==> config.mk <==
export PLATFORM = ihp-sg13g2
export DESIGN_NAME = bram_access_ctrl
export DESIGN_NICKNAME = d
export VERILOG_FILES = /design/src/rtl/bram_access_ctrl.sv
export SDC_FILE = /design/constraint.sdc
export NUM_CORES = 1
export LEC_CHECK = 0
export BUFFER_PORTS_ARGS = -buffer_cell sg13g2_buf_2
export CAP_MARGIN = 20
export CORE_ASPECT_RATIO = 0.7
export CORE_MARGIN = 25
export CORE_UTILIZATION = 45
export CTS_CLUSTER_SIZE = 5
export DETAILED_ROUTE_END_ITERATION = 16
export PLACE_DENSITY_LB_ADDON = 0.3
export SYNTH_ARGS = -nofsm -noshare
export SYNTH_HDL_FRONTEND = slang
export SYNTH_SLANG_ARGS = --single-unit
export TNS_END_PERCENT = 1
==> constraint.sdc <==
create_clock -name clk -period 2.2 [get_ports clk]
set_input_delay 0.22 -clock clk [delete_from_list [all_inputs] [get_ports clk]]
set_output_delay 0.22 -clock clk [all_outputs]
set_load 0.01 [all_outputs]
==> src/rtl/bram_access_ctrl.sv <==
// Load/store initiator for the single-port data BRAM: byte/half/word access with sub-word
// stores done as read-modify-write. Optional `BRAM_ACCESS_MISALIGN_CHECK_EN rejects bad requests.
module bram_access_ctrl (
    input  logic        clk,
    input  logic        rstn,
    input  logic        req_valid,
    output logic        req_ready,
    input  logic        req_we,
    input  logic [1:0]  req_size,
    input  logic        req_unsigned,
    input  logic [31:0] req_addr,
    input  logic [31:0] req_wdata,
    output logic        resp_valid,
    output logic [31:0] resp_rdata,
    output logic        resp_err,
    output logic        mem_we,
    output logic [31:0] mem_addr,
    output logic [31:0] mem_din,
    input  logic [31:0] mem_dout,
    output logic [2:0]  dbg_state
);

    typedef enum logic [2:0] {IDLE, RD, RD_DATA, WR, RESP} state_t;

    // Handshake: a request transfers on the rising edge where req_valid && req_ready;
    // req_ready is registered and only high in IDLE, responses have no backpressure.
    state_t      state;
    logic        op_we;
    logic [1:0]  op_size;
    logic        op_unsigned;
    logic [1:0]  op_lane;
    logic [31:0] op_wdata;
    logic        req_bad;

`ifdef BRAM_ACCESS_MISALIGN_CHECK_EN
    always_comb begin
        req_bad = 1'b0;
        case (req_size)
            2'b01:   req_bad = req_addr[0];
            2'b10:   req_bad = (req_addr[1:0] != 2'b00);
            2'b11:   req_bad = 1'b1;
            default: req_bad = 1'b0;
        endcase
    end
`else
    assign req_bad = 1'b0;
`endif

    assign dbg_state = state;

    function automatic logic [31:0] load_extend(input logic [31:0] word, input logic [1:0] size,
                                                input logic uns, input logic [1:0] lane);
        logic [7:0]  b;
        logic [15:0] h;
        b = word[{lane, 3'b000} +: 8];
        h = lane[1] ? word[31:16] : word[15:0];
        case (size)
            2'b00:   load_extend = {{24{~uns & b[7]}}, b};
            2'b01:   load_extend = {{16{~uns & h[15]}}, h};
            default: load_extend = word;
        endcase
    endfunction

    // Only byte and half stores take the read-modify-write path.
    function automatic logic [31:0] merge_lane(input logic [31:0] word, input logic [1:0] size,
                                               input logic [1:0] lane, input logic [31:0] wdata);
        logic [31:0] m;
        m = word;
        if (size == 2'b00)
            m[{lane, 3'b000} +: 8] = wdata[7:0];
        else if (lane[1])
            m[31:16] = wdata[15:0];
        else
            m[15:0] = wdata[15:0];
        return m;
    endfunction

    always_ff @(posedge clk or negedge rstn) begin
        if (!rstn) begin
            state       <= IDLE;
            req_ready   <= 1'b0;
            resp_valid  <= 1'b0;
            resp_rdata  <= 32'h0;
            resp_err    <= 1'b0;
            mem_we      <= 1'b0;
            mem_addr    <= 32'h0;
            mem_din     <= 32'h0;
            op_we       <= 1'b0;
            op_size     <= 2'b00;
            op_unsigned <= 1'b0;
            op_lane     <= 2'b00;
            op_wdata    <= 32'h0;
        end else begin
            req_ready  <= 1'b0;
            resp_valid <= 1'b0;
            mem_we     <= 1'b0;
            case (state)
                IDLE: begin
                    req_ready <= 1'b1;
                    if (req_valid && req_ready) begin
                        req_ready   <= 1'b0;
                        op_we       <= req_we;
                        op_size     <= req_size;
                        op_unsigned <= req_unsigned;
                        op_lane     <= req_addr[1:0];
                        op_wdata    <= req_wdata;
                        if (req_bad) begin
                            state      <= RESP;
                            resp_valid <= 1'b1;
                            resp_err   <= 1'b1;
                            resp_rdata <= 32'h0;
                        end else if (req_we && req_size[1]) begin
                            state    <= WR;
                            mem_addr <= {req_addr[31:2], 2'b00};
                            mem_we   <= 1'b1;
                            mem_din  <= req_wdata;
                        end else begin
                            state    <= RD;
                            mem_addr <= {req_addr[31:2], 2'b00};
                        end
                    end
                end
                RD: state <= RD_DATA;
                RD_DATA: begin
                    if (op_we) begin
                        state   <= WR;
                        mem_we  <= 1'b1;
                        mem_din <= merge_lane(mem_dout, op_size, op_lane, op_wdata);
                    end else begin
                        state      <= RESP;
                        resp_valid <= 1'b1;
                        resp_err   <= 1'b0;
                        resp_rdata <= load_extend(mem_dout, op_size, op_unsigned, op_lane);
                    end
                end
                WR: begin
                    state      <= RESP;
                    resp_valid <= 1'b1;
                    resp_err   <= 1'b0;
                    resp_rdata <= 32'h0;
                end
                RESP: begin
                    state     <= IDLE;
                    req_ready <= 1'b1;
                end
                default: state <= IDLE;
            endcase
        end
    end

endmodule
==> results of run 1 <==
-- metrics by stage --
step / worst slack, ns / hold slack [ns] / util [%] / instance area, µm²
after floorplan: 1.132 / 0.2784 / - / 11780
after global placement: 0.7992 / 0.2781 / 53.14 / 13530
after detailed placement: 0.7372 / 0.2796 / 53.14 / 13530
after CTS: 0.7174 / 0.007508 / 59.17 / 15070
after global routing: 0.5776 / 0.005300 / 59.17 / 15070
final: 0.6772 / 0.02438 / 59.17 / 15070
-- per-layer routing --
layer / GRT usage, % / vias to the layer above / part of all wire, %
Metal5: 0 / - / 0.087
Metal4: 0.08813 / 4 / 2.7
Metal3: 16.40 / 175 / 47
Metal2: 22.26 / 2915 / 51
Metal1: - / 3009 / -
-- report_power, final --
group          switching, µW  total [µW]  internal, µW
Clock                    866        3030          2160
Sequential               390        4850          4460
Combinational           1900        3480          1580
Total                   3160       11400          8200
-- state kept, by name, indices dropped and copies added, names as in the netlist --
register,flops
mem_addr,30
dbg_state,3
mem_din,32
op_unsigned,1
op_we,1
op_wdata,16
mem_we,1
resp_valid,1
req_ready,1
op_size,2
resp_rdata,32
op_lane,2
-- area by class of cell --
| cell class | instances | share of cell area [%] |
|---|---|---|
| clock buffer | 49 | 9.982 |
| clock inverter | 6 | 0.2167 |
| inverter | 46 | 1.662 |
| multi-input combinational | 429 | 31.76 |
| sequential | 122 | 39.66 |
| tie | 3 | 0.1445 |
| timing repair buffer | 293 | 16.57 |
-- final timing paths --
path / end / cells past startpoint
worst max-delay path: mem_din[1]$_DFFE_PN0P_ / 7
worst min-delay path: op_lane[0]$_DFFE_PN0P_ / 3
worst max register to register: mem_din[1]$_DFFE_PN0P_ / 7
worst min register to register: resp_rdata[1]$_DFFE_PN0P_ / 2
max in group asynchronous: resp_rdata[0]$_DFFE_PN0P_ / 4
min in group asynchronous: mem_addr[26]$_DFFE_PN0P_ / 1
-- layout by cell type (no fill, tap or decap) --
cell type  synthesis  layout
a21o_1            18      18
a21oi_1            1       1
a21oi_2            1       1
a221oi_1          40      40
a22oi_1           23      23
and2_1            10      10
and3_1             2       2
buf_1             17      89
buf_16             1      16
buf_2             29     204
buf_8              4      33
dfrbpq_1         122     122
inv_1             46      52
mux2_1            56      56
nand2_1           56      56
nand2_2            2       2
nand2b_1          11      11
nand2b_2           2       2
nand3_1           40      40
nand3b_1          26      26
nand4_1            1       1
nor2_1             3       3
nor2_2             2       2
nor2b_1           16      16
nor2b_2            1       1
nor3_1             1       1
nor3_2             4       4
nor4_1             1       1
o21ai_1          102     102
or2_1              8       8
or3_1              2       2
tielo              1       3
-- cell families after synthesis --
family	count (synthesis)
compound gates	185
mux	56
buf+inv	112
other cells	1
flops	122
simple gates	188
-- worst max-delay path, cell delays in order, from the launching register on --
cell and delay [ns]:
dfrbpq_1 0.19, nand2b_2 0.18, buf_1 0.23, or2_1 0.19
buf_1 0.14, buf_1 0.15, a221oi_1 0.19, o21ai_1 0.11
==> flow_summary.yaml, run 1 <==
layout:
  n_antenna_cell: 0
  seqCellArea_um2: 5977
  fillers: 1339
  fin_nets: 1047
  syn2layout_area_growth_pct: 28.08
  layout-drive-gt1-share_pct: 27.95
  multi_input_area_um2: 4786
  finalNonFillerCells: 948
clock_network:
  root_buffer: "buf_8"
  cts_tree: "built"
  ctsHoldBuffers: 0
  postCtsResizedCells: 0
  clk_pin_slew_worst_paths_ns: 0.02
  insertion_delay_ns: 0.36
  clk_path_buf_depth: 3
  cts_sinks: 122
  cts_inserted_buffers: 49
  htree_levels: 5
  post-cts-setup-buffers: 0
synth:
  synth_comb_area_leader: "compound AO/OA/AOI/OAI gates"
  syn_area_um2: 11760
  yosys_warnings: 1
  ys_seq_area_share_pct: 50.81
  synth.area.mux_share_pct: 8.637
  yosysMostFrequentCell: "dfrbpq_1"
  syn-mean-instance-area_um2: 17.72
  synthCells: 664
  yosysUniqueCellTypes: 33
  yosys.area_share.simple_pct: 14.98
  synthFlopType: "dfrbpq_1"
  synth.largest_area_cell: "dfrbpq_1"
  synth-xor-area-share_pct: 0
  synth_commonest_cells: "dfrbpq_1, o21ai_1, mux2_1, nand2_1, inv_1"
  ys_seq_elements: 122
  synth-compound-area-share_pct: 17.07
  synth_top_area_share_pct: 50.81
  yosys-top-cells-area: "dfrbpq_1, mux2_1, o21ai_1"
worst_hold_path:
  min_from: "req_addr[0]"
  hold_class: "input port to register"
timing:
  period_share_pct: 69.22
  slew_violations: 0
  skew_ns: 0.004631
  rsz0062_at_grt: "no"
  finalHoldViolCount: 0
  setup_tns_ns: 0
  max_slew_margin_pct: 81.43
  tightest_slew_ns: 0.4657
  fmax_mhz: 656.7
  period_minus_slack_ns: 1.523
  drv_fanout: 1
  finalSetupViolations: 0
routing:
  drt_iter0_drc: 350
  ant_nets: 0
  drt_first_pass_iters: 5
  vias_per_cell: 6.438
  wl_metal4_um: 885
  metal2Wirelength_um: 16780
  wl_per_cell_um: 35.03
  drt-total-wl_um: 33210
  route.vias.total: 6103
  drc: 0
  metal3WireLength_um: 15520
power_and_ir_drop:
  p_per_area_nw_per_um2: 753.9
  finalPower_uw: 11360
  leakage_uw: 0.7655
  max-vdd-ir-drop_mv: 14.25
global_routing:
  grt_pass1_vias: 6362
  track_usage_pct: 9.536
  grt_max_degree: 17
  antenna_found_initial: 0
  grt_pass1_wl_um: 47980
  grt_remaining_overflow: 0
placement:
  dp.cells: 893
  dpl.hpwl_um: 27300
  gp_congestion: 0.5579
  port_buffers: 202
floorplanning:
  io_pins: 206
  coreArea_um2: 25470
  n_tap_cell: 0
  die_h_um: 185.3
  rows: 35
  dieArea_um2: 45070
  fp.dieW_um: 243.3
  initial_utilization_pct: 46.20
run:
  drv_cap: 0
setup_path:
  cp_max_fo: 8
  ff2ff_setup_slack_ns: 0.68
  crit_required_ns: 2.43
  startpoint_type: "register"
  r2r_start: "dbg_state[2]$_DFFE_PN0P_"
  endpoint_kind: "register"
  worstSetupPathType: "register to register"
  worstSetupStartpoint: "dbg_state[2]$_DFFE_PN0P_"
  crit_arrival_ns: 1.75
outcome:
  violations: "max-fanout violations"
  outcome: "finished, violations left"
(Power assumes the default switching activity.)
==> run 2: changes to the inputs <==
Settings changed: ABC_AREA set to 1.
Clock period 2.2 ns to 1.4 ns, I/O delays scaled along.
==> flow_summary.yaml, run 2 <==
outcome:
  outcome: "finished, violations left"
  violations: "max-fanout violations"
clock_network:
  insertion_delay_ns: 0.36
  cts_tree: "built"
  cts_inserted_buffers: 49
  root_buffer: "buf_8"
  clk_pin_slew_worst_paths_ns: 0.02
  htree_levels: 5
  cts_sinks: 122
  clk_path_buf_depth: 3
layout:
  layout-drive-gt1-share_pct: 29.67
  fin_nets: 1245
  fillers: 1313
  reg_top3: "mem_din (32), resp_rdata (32), mem_addr (30)"
  layout_commonest_cell: "nand2_1"
  syn2layout_area_growth_pct: 38.29
  layout_common_cells: "nand2_1, buf_2, dfrbpq_1, buf_1, dlygate4sd3_1"
  n_antenna_cell: 0
power_and_ir_drop:
  p_per_area_nw_per_um2: 1108
  leakage_uw: 0.7047
  max-vdd-ir-drop_mv: 18.28
global_routing:
  grt_max_degree: 17
  grt_pass1_vias: 6878
  track_usage_pct: 9.641
  antenna_found_initial: 0
  grt_pass1_wl_um: 50080
  grt_remaining_overflow: 0
timing:
  whs_ns: 0.04225
  tightest_slew_ns: 0.2906
  slew_violations: 0
  max_slew_margin_pct: 88.41
  period_share_pct: 95.53
  period_minus_slack_ns: 1.337
  skew_ns: 0.006110
  finalHoldViolCount: 0
  fmax_mhz: 747.7
  finalSetupViolations: 0
  rsz0062_at_grt: "no"
  drv_fanout: 1
  setup_tns_ns: 0
synth:
  ys_seq_elements: 122
  ys_seq_area_share_pct: 49.54
  synth-compound-area-share_pct: 13.85
  yosys-top-cells-area: "dfrbpq_1, nand2_1, mux2_1"
  syn_area_um2: 12070
  synth_commonest_cells: "nand2_1, dfrbpq_1, a21oi_1, nor2_1, o21ai_1"
  yosys.area_share.simple_pct: 22.72
  yosysMostFrequentCell: "nand2_1"
  synth-xor-area-share_pct: 0
  yosysUniqueCellTypes: 25
  synthFlopType: "dfrbpq_1"
  synth.area.mux_share_pct: 5.865
  synth_top_area_share_pct: 49.54
  synth.largest_area_cell: "dfrbpq_1"
  yosys_warnings: 1
  synthCells: 766
  syn-mean-instance-area_um2: 15.75
  synth_comb_area_leader: "simple AND/OR/NAND/NOR gates"
floorplanning:
  io_pins: 206
  fp.dieW_um: 245.7
  n_tap_cell: 0
  initial_utilization_pct: 46.80
  coreArea_um2: 25780
  rows: 35
  die_h_um: 187
  dieArea_um2: 45950
setup_path:
  crit_arrival_ns: 1.58
  r2r_cells: 9
  crit_required_ns: 1.64
  endpoint_kind: "register"
  r2r_start: "dbg_state[1]$_DFFE_PN0P_"
  startpoint_type: "register"
  ff2ff_setup_slack_ns: 0.06
  worstSetupPathType: "register to register"
  timing.rr.end: "mem_din[17]$_DFFE_PN0P_"
  cp_max_fo: 8
worst_hold_path:
  hold_class: "input port to register"
  min_to: "mem_din[18]$_DFFE_PN0P_"
  min_from: "req_wdata[18]"
  holdPathStages: 5
routing:
  drt_first_pass_iters: 4
  route.vias.total: 6505
  ant_nets: 0
  drt_iter0_drc: 328
  wl_per_cell_um: 29.73
  drc: 0
  drt-total-wl_um: 34070
  vias_per_cell: 5.676
run:
  drv_cap: 0
placement:
  port_buffers: 202
  dpl.hpwl_um: 26600
  gp_congestion: 0.5551
[run 2: report_power, final]
| group | internal, µW | switching [µW] |
|---|---|---|
| Combinational | 2550 | 3500 |
| Clock | 3390 | 1370 |
| Sequential | 6980 | 695 |
[run 2: stage by stage]
stage,std cells,setup slack (ns),cell area [µm²],total power [µW],util (%)
4_1_cts,1146,0.08366,16680,18490,64.71
2_1_floorplan,768,0.3306,12080,11570,-
6_report,1146,0.06264,16690,18490,64.72
3_3_place_gp,1024,0.2114,14050,13440,54.50
5_1_grt,1146,0.004650,16690,19460,64.72
3_5_place_dp,1024,0.1164,14050,13550,54.50
[run 2: kinds of logic (layout without fill, tap and decap cells)]
| group | Yosys count | after routing |
|---|---|---|
| AO/OA/AOI/OAI | 158 | 158 |
| multiplexers | 39 | 39 |
| AND/OR/NAND/NOR | 353 | 353 |
| other | 1 | 3 |
| buffers and inverters | 93 | 471 |
| flip-flops | 122 | 122 |
[run 2: how the worst max path moves through the flow]
stage / startpoint / endpoint / slack (ns)
6_report: dbg_state[1]$_DFFE_PN0P_ / mem_din[17]$_DFFE_PN0P_ / 0.06
5_1_grt: dbg_state[1]$_DFFE_PN0P_ / mem_din[25]$_DFFE_PN0P_ / 0.005
4_1_cts: dbg_state[1]$_DFFE_PN0P_ / mem_din[25]$_DFFE_PN0P_ / 0.08
3_5_place_dp: dbg_state[1]$_DFFE_PN0P_ / mem_din[25]$_DFFE_PN0P_ / 0.12
3_3_place_gp: op_lane[1]$_DFFE_PN0P_ / mem_din[27]$_DFFE_PN0P_ / 0.21
2_1_floorplan: dbg_state[1]$_DFFE_PN0P_ / mem_din[3]$_DFFE_PN0P_ / 0.33
[run 2: worst max-delay path, cell delays in order (launching register included)]
cell and delay (ns):
dfrbpq_1 0.24, inv_4 0.05, nor3_2 0.15, nand2_2 0.13, nand2_2 0.06, nand2_2 0.11, buf_4 0.14, buf_1 0.16
a21oi_2 0.11, a21oi_2 0.08
[run 2: final cells by class]
type	instances	area [µm²]	area share (%)
inverter	46	290.3	1.740
multi-input combinational	550	5120	30.69
clock inverter	6	32.66	0.1957
tie	3	21.77	0.1305
timing repair buffer	370	3739	22.41
sequential	122	5977	35.82
clock buffer	49	1504	9.015
[run 2: routing by layer]
metal	track usage, %	routed length [µm]	vias up
Metal5	0	228	-
Metal4	0.2705	837	14
Metal3	16.32	15620	144
Metal2	22.77	17390	2983
Metal1	-	-	3364
[run 2: repair_timing]
action                                  4_1_cts  5_1_grt
endpoints found under the setup margin        0        1
setup buffers                                 0        0
hold endpoints to repair                     72        0
resized for setup                             0        1
hold buffers                                 67        0
==> run 3: changes to the inputs <==
Settings changed: CORE_UTILIZATION 45 to 48, PLACE_DENSITY set to 0.79, PLACE_DENSITY_LB_ADDON 0.3 to not set.
==> flow_summary.yaml, run 3 (synthesis results as in run 2) <==
power_and_ir_drop:
  p_per_area_nw_per_um2: 1109
  finalPower_uw: 18510
  max-vdd-ir-drop_mv: 22.04
  leakage_uw: 0.6182
layout:
  final_util_pct: 68.88
  layout-drive-gt1-share_pct: 29.03
  seqCellArea_um2: 5977
  layout_commonest_cell: "nand2_1"
  fillers: 1138
  syn2layout_area_growth_pct: 38.41
  multi_input_area_um2: 5120
  reg_top3: "mem_din (32), resp_rdata (32), mem_addr (30)"
  fin_nets: 1246
  layout_common_cells: "nand2_1, buf_2, dfrbpq_1, buf_1, dlygate4sd3_1"
  finalNonFillerCells: 1147
  n_antenna_cell: 0
timing:
  finalHoldViolCount: 0
  setup_tns_ns: 0
  period_minus_slack_ns: 1.261
  max_slew_margin_pct: 88.50
  slew_violations: 0
  rsz0062_at_grt: "no"
  skew_ns: 0.009185
  drv_fanout: 1
  period_share_pct: 90.07
  fmax_mhz: 793.1
  tightest_slew_ns: 0.2884
  finalSetupViolations: 0
floorplanning:
  n_tap_cell: 0
  io_pins: 206
  die_h_um: 182.7
  coreArea_um2: 24240
  rows: 34
  dieArea_um2: 43740
  initial_utilization_pct: 49.77
  fp.dieW_um: 239.5
routing:
  drt_iter0_drc: 411
  wl_per_cell_um: 30.26
  vias_per_cell: 5.752
  route.vias.total: 6597
  drc: 0
  ant_nets: 0
  drt_first_pass_iters: 4
  drt-total-wl_um: 34710
global_routing:
  antenna_found_initial: 0
  grt_remaining_overflow: 0
  grt_max_degree: 17
  track_usage_pct: 10.34
  grt_pass1_vias: 6868
  grt_pass1_wl_um: 50820
clock_network:
  ctsHoldBuffers: 67
  post-cts-setup-buffers: 0
  cts_inserted_buffers: 49
  clk_pin_slew_worst_paths_ns: 0.02
  insertion_delay_ns: 0.37
  postCtsResizedCells: 0
  clk_path_buf_depth: 3
  cts_tree: "built"
  cts_sinks: 122
  htree_levels: 5
  root_buffer: "buf_8"
setup_path:
  crit_arrival_ns: 1.50
  cp_max_fo: 8
  worstSetupPathType: "register to register"
  crit_required_ns: 1.64
  timing.rr.end: "mem_din[27]$_DFFE_PN0P_"
  endpoint_kind: "register"
  ff2ff_setup_slack_ns: 0.14
  startpoint_type: "register"
  r2r_cells: 6
  r2r_start: "dbg_state[1]$_DFFE_PN0P_"
worst_hold_path:
  hold_class: "input port to register"
  holdPathStages: 3
  min_from: "mem_dout[0]"
  min_to: "mem_din[0]$_DFFE_PN0P_"
placement:
  dp.cells: 1025
  port_buffers: 202
  gp_congestion: 0.5713
  dpl.hpwl_um: 25590
run:
  drv_cap: 0
outcome:
  outcome: "finished, violations left"
  violations: "max-fanout violations"
run 3: cell types whose count changed in the layout (fill, tap and decap cells not counted):
| cell | delta |
|---|---|
| buf_1 | +8 |
| buf_4 | +1 |
| buf_8 | +1 |
| buf_2 | -9 |
run 3: cell type report:
cell class	count	area share, %
tie	3	0.1304
sequential	122	35.79
timing repair buffer	371	22.48
multi-input combinational	550	30.66
clock buffer	49	9.007
inverter	46	1.738
clock inverter	6	0.1956
run 3: worst max path at each step:
stage | from | endpoint | slack, ns | cells after the start
4_1_cts | dbg_state[1]$_DFFE_PN0P_ | mem_din[7]$_DFFE_PN0P_ | 0.15 | 9
3_3_place_gp | dbg_state[1]$_DFFE_PN0P_ | mem_din[24]$_DFFE_PN0P_ | 0.20 | 6
2_1_floorplan | dbg_state[1]$_DFFE_PN0P_ | mem_din[3]$_DFFE_PN0P_ | 0.33 | 10
5_1_grt | dbg_state[1]$_DFFE_PN0P_ | resp_rdata[7]$_DFFE_PN0P_ | 0.02 | 8
6_report | dbg_state[1]$_DFFE_PN0P_ | mem_din[27]$_DFFE_PN0P_ | 0.14 | 6
3_5_place_dp | dbg_state[1]$_DFFE_PN0P_ | mem_din[7]$_DFFE_PN0P_ | 0.17 | 9
run 3: power by group:
group          internal [µW]  switching [µW]
combinational           2570            3490
sequential              6980             715
clock                   3390            1370
run 3: stage by stage:
| stage | cell area [µm²] | setup WS [ns] | hold slack (ns) |
|---|---|---|---|
| floorplan | 12080 | 0.3306 | 0.2370 |
| global placement | 14070 | 0.2037 | 0.2815 |
| detailed placement | 14070 | 0.1740 | 0.2852 |
| CTS | 16700 | 0.1546 | 0.009260 |
| global route | 16700 | 0.01802 | 0.01582 |
| finish | 16700 | 0.1390 | 0.03921 |
run 3: routing by layer:
layer | GRT usage, % | vias up | wire, µm
Metal5 | 0 | - | 9
Metal3 | 17.08 | 175 | 15840
Metal1 | - | 3356 | -
Metal2 | 24.91 | 3063 | 17730
Metal4 | 0.2188 | 3 | 1139
run 3: critical path, cell delays in order, from the launching register on:
cell	delay [ns]
dfrbpq_1	0.23
inv_4	0.04
nor3_2	0.15
buf_1	0.23
buf_1	0.23
o21ai_1	0.15
a21oi_2	0.10
